[src/rtl/tube_bin2dec.sv]
// rtl/tube_bin2dec.sv - binary to six-digit decimal converter feeding the tube scanner
module tube_bin2dec #(
  parameter int           WIDTH     = 20,
  parameter bit           LZ_BLANK  = 1'b1,
  parameter logic [4:0]   DASH_CODE = 5'h10
) (
  input  logic             clk,
  input  logic             rst_n,
  input  logic             start,
  input  logic [WIDTH-1:0] bin,
  output logic             busy,
  output logic             done,
  output logic             ovf,
  output logic [4:0]       num5,
  output logic [4:0]       num4,
  output logic [4:0]       num3,
  output logic [4:0]       num2,
  output logic [4:0]       num1,
  output logic [4:0]       num0,
  output logic [5:0]       enb
);

  typedef enum logic [1:0] {IDLE, SHIFT, FINISH} state_t;

  state_t           state, state_nxt;
  logic [WIDTH-1:0] shreg;
  logic [23:0]      bcd;
  logic [23:0]      bcd_adj;
  logic [4:0]       cnt;
  logic             ovf_flag;
  logic [20:0]      bin_ext;
  logic             bin_too_big;
  logic [5:0]       enb_calc;
  logic             lit;

  assign bin_ext     = 21'(bin);
  assign bin_too_big = (bin_ext > 21'd999999);
  assign busy        = (state != IDLE);

  // Overflow detected at acceptance still spends one SHIFT cycle (no shifting) before FINISH.
  always_comb begin
    state_nxt = state;
    case (state)
      IDLE:    if (start) state_nxt = SHIFT;
      SHIFT:   if (ovf_flag || (cnt == 5'(WIDTH - 1))) state_nxt = FINISH;
      FINISH:  state_nxt = IDLE;
      default: state_nxt = IDLE;
    endcase
  end

  always_comb begin
    bcd_adj = bcd;
    for (int i = 0; i < 6; i++) begin
      if (bcd[4*i +: 4] >= 4'd5) bcd_adj[4*i +: 4] = bcd[4*i +: 4] + 4'd3;
    end
  end

  // A digit stays lit once any more-significant digit is non-zero.
  always_comb begin
    lit      = 1'b0;
    enb_calc = 6'b000001;
    for (int i = 5; i >= 1; i--) begin
      lit         = lit | (bcd[4*i +: 4] != 4'd0);
      enb_calc[i] = lit | ~LZ_BLANK;
    end
  end

  always_ff @(posedge clk or negedge rst_n) begin
    if (!rst_n) begin
      state    <= IDLE;
      shreg    <= '0;
      bcd      <= '0;
      cnt      <= '0;
      ovf_flag <= 1'b0;
      done     <= 1'b0;
      ovf      <= 1'b0;
      num5     <= 5'h00;
      num4     <= 5'h00;
      num3     <= 5'h00;
      num2     <= 5'h00;
      num1     <= 5'h00;
      num0     <= 5'h00;
      enb      <= 6'b000001;
    end else begin
      state <= state_nxt;
      done  <= 1'b0;
      case (state)
        IDLE: begin
          if (start) begin
            shreg    <= bin;
            bcd      <= '0;
            cnt      <= '0;
            ovf_flag <= bin_too_big;
          end
        end
        SHIFT: begin
          if (!ovf_flag) begin
            {bcd, shreg} <= {bcd_adj, shreg} << 1;
            cnt          <= cnt + 5'd1;
          end
        end
        FINISH: begin
          done <= 1'b1;
          if (ovf_flag) begin
            ovf  <= 1'b1;
            num5 <= DASH_CODE;
            num4 <= DASH_CODE;
            num3 <= DASH_CODE;
            num2 <= DASH_CODE;
            num1 <= DASH_CODE;
            num0 <= DASH_CODE;
            enb  <= 6'b111111;
          end else begin
            ovf  <= 1'b0;
            num5 <= {1'b0, bcd[23:20]};
            num4 <= {1'b0, bcd[19:16]};
            num3 <= {1'b0, bcd[15:12]};
            num2 <= {1'b0, bcd[11:8]};
            num1 <= {1'b0, bcd[7:4]};
            num0 <= {1'b0, bcd[3:0]};
            enb  <= enb_calc;
          end
        end
        default: ;
      endcase
    end
  end

endmodule
[config.mk]
export PLATFORM = asap7
export DESIGN_NAME = tube_bin2dec
export DESIGN_NICKNAME = d
export VERILOG_FILES = /design/src/rtl/tube_bin2dec.sv
export SDC_FILE = /design/constraint.sdc
export NUM_CORES = 1
export LEC_CHECK = 0
export BUFFER_PORTS_ARGS = -buffer_cell BUFx3_ASAP7_75t_R
export CAP_MARGIN = 5
export CORE_MARGIN = 1.2
export CORE_UTILIZATION = 50
export CORNER = BC
export CTS_CLUSTER_DIAMETER = 20
export DETAILED_ROUTE_END_ITERATION = 8
export PLACE_DENSITY = 0.72
export SKIP_LAST_GASP = 1
export SLEW_MARGIN = 20
export SYNTH_ARGS = -nofsm -noshare
export SYNTH_HDL_FRONTEND = slang
export SYNTH_SLANG_ARGS = --single-unit
[constraint.sdc]
# times in ps, capacitances in fF
create_clock -name clk -period 420 [get_ports clk]
set_input_delay 84 -clock clk [delete_from_list [all_inputs] [get_ports clk]]
set_output_delay 84 -clock clk [all_outputs]
set_load 5 [all_outputs]
* Word level (Yosys, flattened, before mapping)
Index checks and enable logic that the tools add are counted.
** Cells by class
- Reductions and logical operators :: 12
- Bitwise logic cells :: 4
- Equality and inequality tests :: 6
- Magnitude comparators :: 7
- Add/sub/neg operators :: 7
- Mux-type cells :: 27
** Operators with widths (number)
- two-way mux 24 bit :: 2
- case mux 24 bit (2 select lines) :: 1
- two-way mux 20 bit :: 2
- two-way mux 5 bit :: 8
- case mux 20 bit (2 select lines) :: 1
- greater-or-equal comparator 4 x 3 -> 1 bit, second input constant :: 6
- adder 4 x 2 -> 4 bit, second input constant :: 5
- greater-than comparator 20 bit, second input constant :: 1
- two-way mux 4 bit :: 5
- nonzero test 4 bit :: 5
- case mux 5 bit (2 select lines) :: 1
- two-way mux 6 bit :: 1
- != test 2 bit, second input constant :: 3
- adder 5 x 1 -> 5 bit, second input constant :: 1
- equality test 5 bit, second input constant :: 1
- two-way mux 2 bit :: 2
- bitwise OR 1 bit :: 4
- case mux 2 bit (2 select lines) :: 1
- AND reduction 2 bit :: 2
- nonzero test 2 bit :: 2
- adder 3 x 2 -> 3 bit, second input constant :: 1
- two-way mux 3 bit :: 1
- AND reduction 3 bit :: 1
- equality test 2 x 1 -> 1 bit, second input constant :: 1
- other kinds (4) :: 5
** Word-level totals
- Register bits after elaboration :: 90
- Output and inout bits :: 39

* Longest topological paths before layout
- Word-level depth :: 6
- Depth in mapped cells :: 7
- Gate-level depth less buffers :: 5

* Least setup slack after synthesis
No wires, ideal clock.
- Path type :: input -> register
- From :: input start
- To :: register cnt[0]
- Data arrival time :: 184.6 ps
- Setup slack :: 220.7 ps
- Setup time :: 14.7 ps
- Data required time :: 405.3 ps
- Cell stages on the path :: 5
- Buffers on the path :: 2
- Path through :: NAND3x1 -> OA31x2 -> BUFx3 -> BUFx4f -> OA21x2
** Between the ends
- Cells in the longest elaborated chain, start to end :: 2
** RTL lines
- from (decl) :: RTL line 9 : input logic start,
- != test 2 bit (no line)
- AND reduction 3 bit (no line)
- to (signal assigned) :: RTL line 99 : cnt <= cnt + 5'd1;
- to (decl) :: RTL line 29 : logic [4:0] cnt;
No other way between the ends.
A chain may end at the register's enable or synchronous reset.

* Worst setup path in the final report
- From :: register state[1]
- To :: register enb[1]
** Between the ends
- Cells in the longest elaborated chain, start to end :: 1
** RTL lines
- from (decl) :: RTL line 25 : state_t state, state_nxt;
- from (signal assigned) :: RTL line 85 : state <= state_nxt;
- equality test 2 bit :: RTL line 87 : case (state)
- to (signal assigned) :: RTL line 121 : enb <= enb_calc;
- to (decl) :: RTL line 20 : output logic [5:0] enb
No other way between the ends.

==> metrics.cfg <==
[clock_network]
cts_resized = 0
insertion_delay_ps = 48
clk_path_buf_depth = 2
clk_pin_slew_ps = 19
postCtsHoldBufs = 0
cts-root-buf = BUFx4
cts.htree.levels = 3
cts_inserted_buffers = 9
cts.sinks = 83
tritoncts = built
post-cts-setup-buffers = 0

[route]
ant_nets = 0
drtPass1Iterations = 4
wl_per_cell_um = 1.89
drc = 0
wl_m4_um = 113
wl_m2_um = 452
vias_per_cell = 6.99
wl_m3_um = 614
drt-initial-drc-count = 104
via_count = 4513
drt_wl_total_um = 1220

[logic_synthesis]
yosysTopAreaCell = DFFASRHQNx1
synth_top_area_share_pct = 49.4
synth_most_common_cell = INVx1
synth_seq_cells = 83
yosys-top-cells-area = DFFASRHQNx1 (49%), INVx1 (5.8%), AO21x1 (5.5%), OA211x2 (4.6%), AOI21x1 (4.4%)
syn_inst = 442
ys_types = 34
synth.avg_cell_area_um2 = 0.144
netlist_top_cells_count = INVx1 (84), DFFASRHQNx1 (83), AO21x1 (40)
yosys_warnings = 1
ys_async_sr_fraction_pct = 100
ys_seq_area_share_pct = 49.4
synth_area_um2 = 63.7
ys_dominant_reg_cell = DFFASRHQNx1

[worst_setup_path]
r2r_slack_ps = 102
endpoint = enb[1]
cp.required_ps = 454
crit_start = state[1]
rr_endpoint = enb[1]
critPathArrivalTime_ps = 351
ff2ff_path_depth = 5
crit_fanout = 32
r2r_start = state[1]
cp-end-kind = register
critPathLaunchType = register
critical_path_class = reg2reg

[floorplanning]
core_area_um2 = 124
ios = 62
die_height_um = 13.7
die_w_um = 13.7
std_cell_rows = 41
die_area_um2 = 187
start_util_pct = 51.2

[timing]
slew_headroom_pct = 35.9
tns_ps = 0
fmax_ghz = 3.15
setup_viol = 0
finalCritPeriodShare_pct = 75.6
post-route-min-period_ps = 318
drv_slew = 0
rsz0062_at_grt = false
finalClockSkew_ps = 3.10
worst_slack_ps = 102
worst-slew-pin-transition_ps = 205
hold_viol_final = 0

[global_route]
grt_pass1_wl_um = 2010
globalRouteTotalUtil_pct = 8.08
grt_pass1_vias = 4133
grt_max_degree = 84
overflow = 0

[layout]
layout.nets = 582
antennaDiodeCount = 0
syn_to_final_growth_pct = 16.0
drive_gt1_share_pct = 23.0

[power_and_ir_drop]
sw_frac_of_total_pct = 41.9
peakVddDrop_v = 0.00913
p_switching_mw = 0.695
p_leak_nw = 33.0
combPwrFrac_pct = 52.1
internal_power_mw = 0.962
finalPower_mw = 1.66
p_seq_share_pct = 35.4
power.density_nw_per_um2 = 22500
p_clk_share_pct = 12.5

[hold_path]
hold_depth = 1
worst_hold_path_type = reg2reg

[flow_run]
max_cap_viol_count = 0

[placed_design]
post-dp-hpwl_um = 804
io_buffers = 60
pre_cts_slack_ps = 120
place.gp.congestion = 0.511

[run_status]
outcome = complete, no violations

## how the worst min path moves through the flow
stage	slack, ps	endpoint	start
3_5_place_dp	38	num5[0]	num5[0]
5_1_grt	40	bcd[0]	shreg[19]
3_3_place_gp	38	num2[0]	num2[0]
4_1_cts	39	num5[0]	num5[0]
6_report	38	num2[0]	num2[0]
2_1_floorplan	37	num3[0]	num3[0]
## worst max-delay path, cell delays in order (launching register included)
cell and delay, ps:
DFFASRHQNx1 67, INVx2 42, NAND2x2 54, INVx2 62, AND5x2 42, AOI22x1 11
## logic make-up (layout without fill, tap and decap cells)
family                 after synthesis  after routing  share of synthesized area (%)
flip-flops                          83             83                           49.4
XOR/XNOR                             5              5                           1.26
AO/OA/AOI/OAI                      142            142                           25.0
buffers and inverters              125            164                           10.9
other                                1             84                         0.0687
AND/OR/NAND/NOR                     86             86                           13.3
## final cells by class
cell class,count,area (um^2)
clock inverters,3,0.219
well taps,82,2.39
tie cells,84,3.67
fillers,678,50.5
repair buffers,62,5.42
flip-flops and latches,83,31.5
clock buffers,13,1.68
multi-input cells,233,25.2
inverters,86,3.79
## sequential cells by signal (all words and copies together), names as in the netlist
name,cells
num2,4
num0,4
bcd,24
ovf,1
shreg,20
num5,4
enb,5
state,2
num3,4
num4,4
ovf_flag,1
done,1
cnt,5
num1,4
## through the flow
step	cells	area, um^2	hold WS [ps]	util (%)
floorplan	525	67.3	36.9	-
global placement	630	71.9	38.1	57.8
detailed placement	630	71.9	38.5	57.8
CTS	646	73.8	38.6	59.4
global route	646	73.8	39.6	59.4
finish	646	73.8	38.3	59.4
## cell usage in the layout, fill, tap and decap left out, types with 2 or more instances in the layout
cell type	instances
INVx1	84
AO22x1	7
INVx3	3
OA21x2	5
DFFASRHQNx1	83
NOR2x1	2
AND5x2	3
OR4x1	3
OAI21x1	13
AND2x2	7
OAI22x1	6
AO21x1	40
INVx2	2
AO32x1	18
BUFx8	3
NAND2x1	11
XNOR2x2	5
OR3x1	30
AND3x1	24
BUFx4	9
AOI21x1	24
BUFx3	62
TIEHIx1	84
OA211x2	25
## layer usage
| metal | vias to the layer above | share of wire (%) | GRT usage (%) |
|---|---|---|---|
| M1 | 1649 | - | - |
| M2 | 2530 | 37 | 18.4 |
| M3 | 286 | 50 | 15.8 |
| M4 | 48 | 9.3 | 2.57 |
| M5 | 0 | 3.2 | 2.97 |
| M6 | 0 | 0 | 0 |
| M7 | - | 0 | 0 |
## power groups by stage
stage / combinational, mW / clock (mW) / sequential (mW)
after floorplan: 0.782 / 0 / 0.551
after global placement: 0.850 / 0 / 0.592
after detailed placement: 0.861 / 0 / 0.594
after CTS: 0.864 / 0.208 / 0.587
after global routing: 0.900 / 0.218 / 0.597
final: 0.863 / 0.207 / 0.587
No activity file was read; power rests on OpenSTA's default activity.
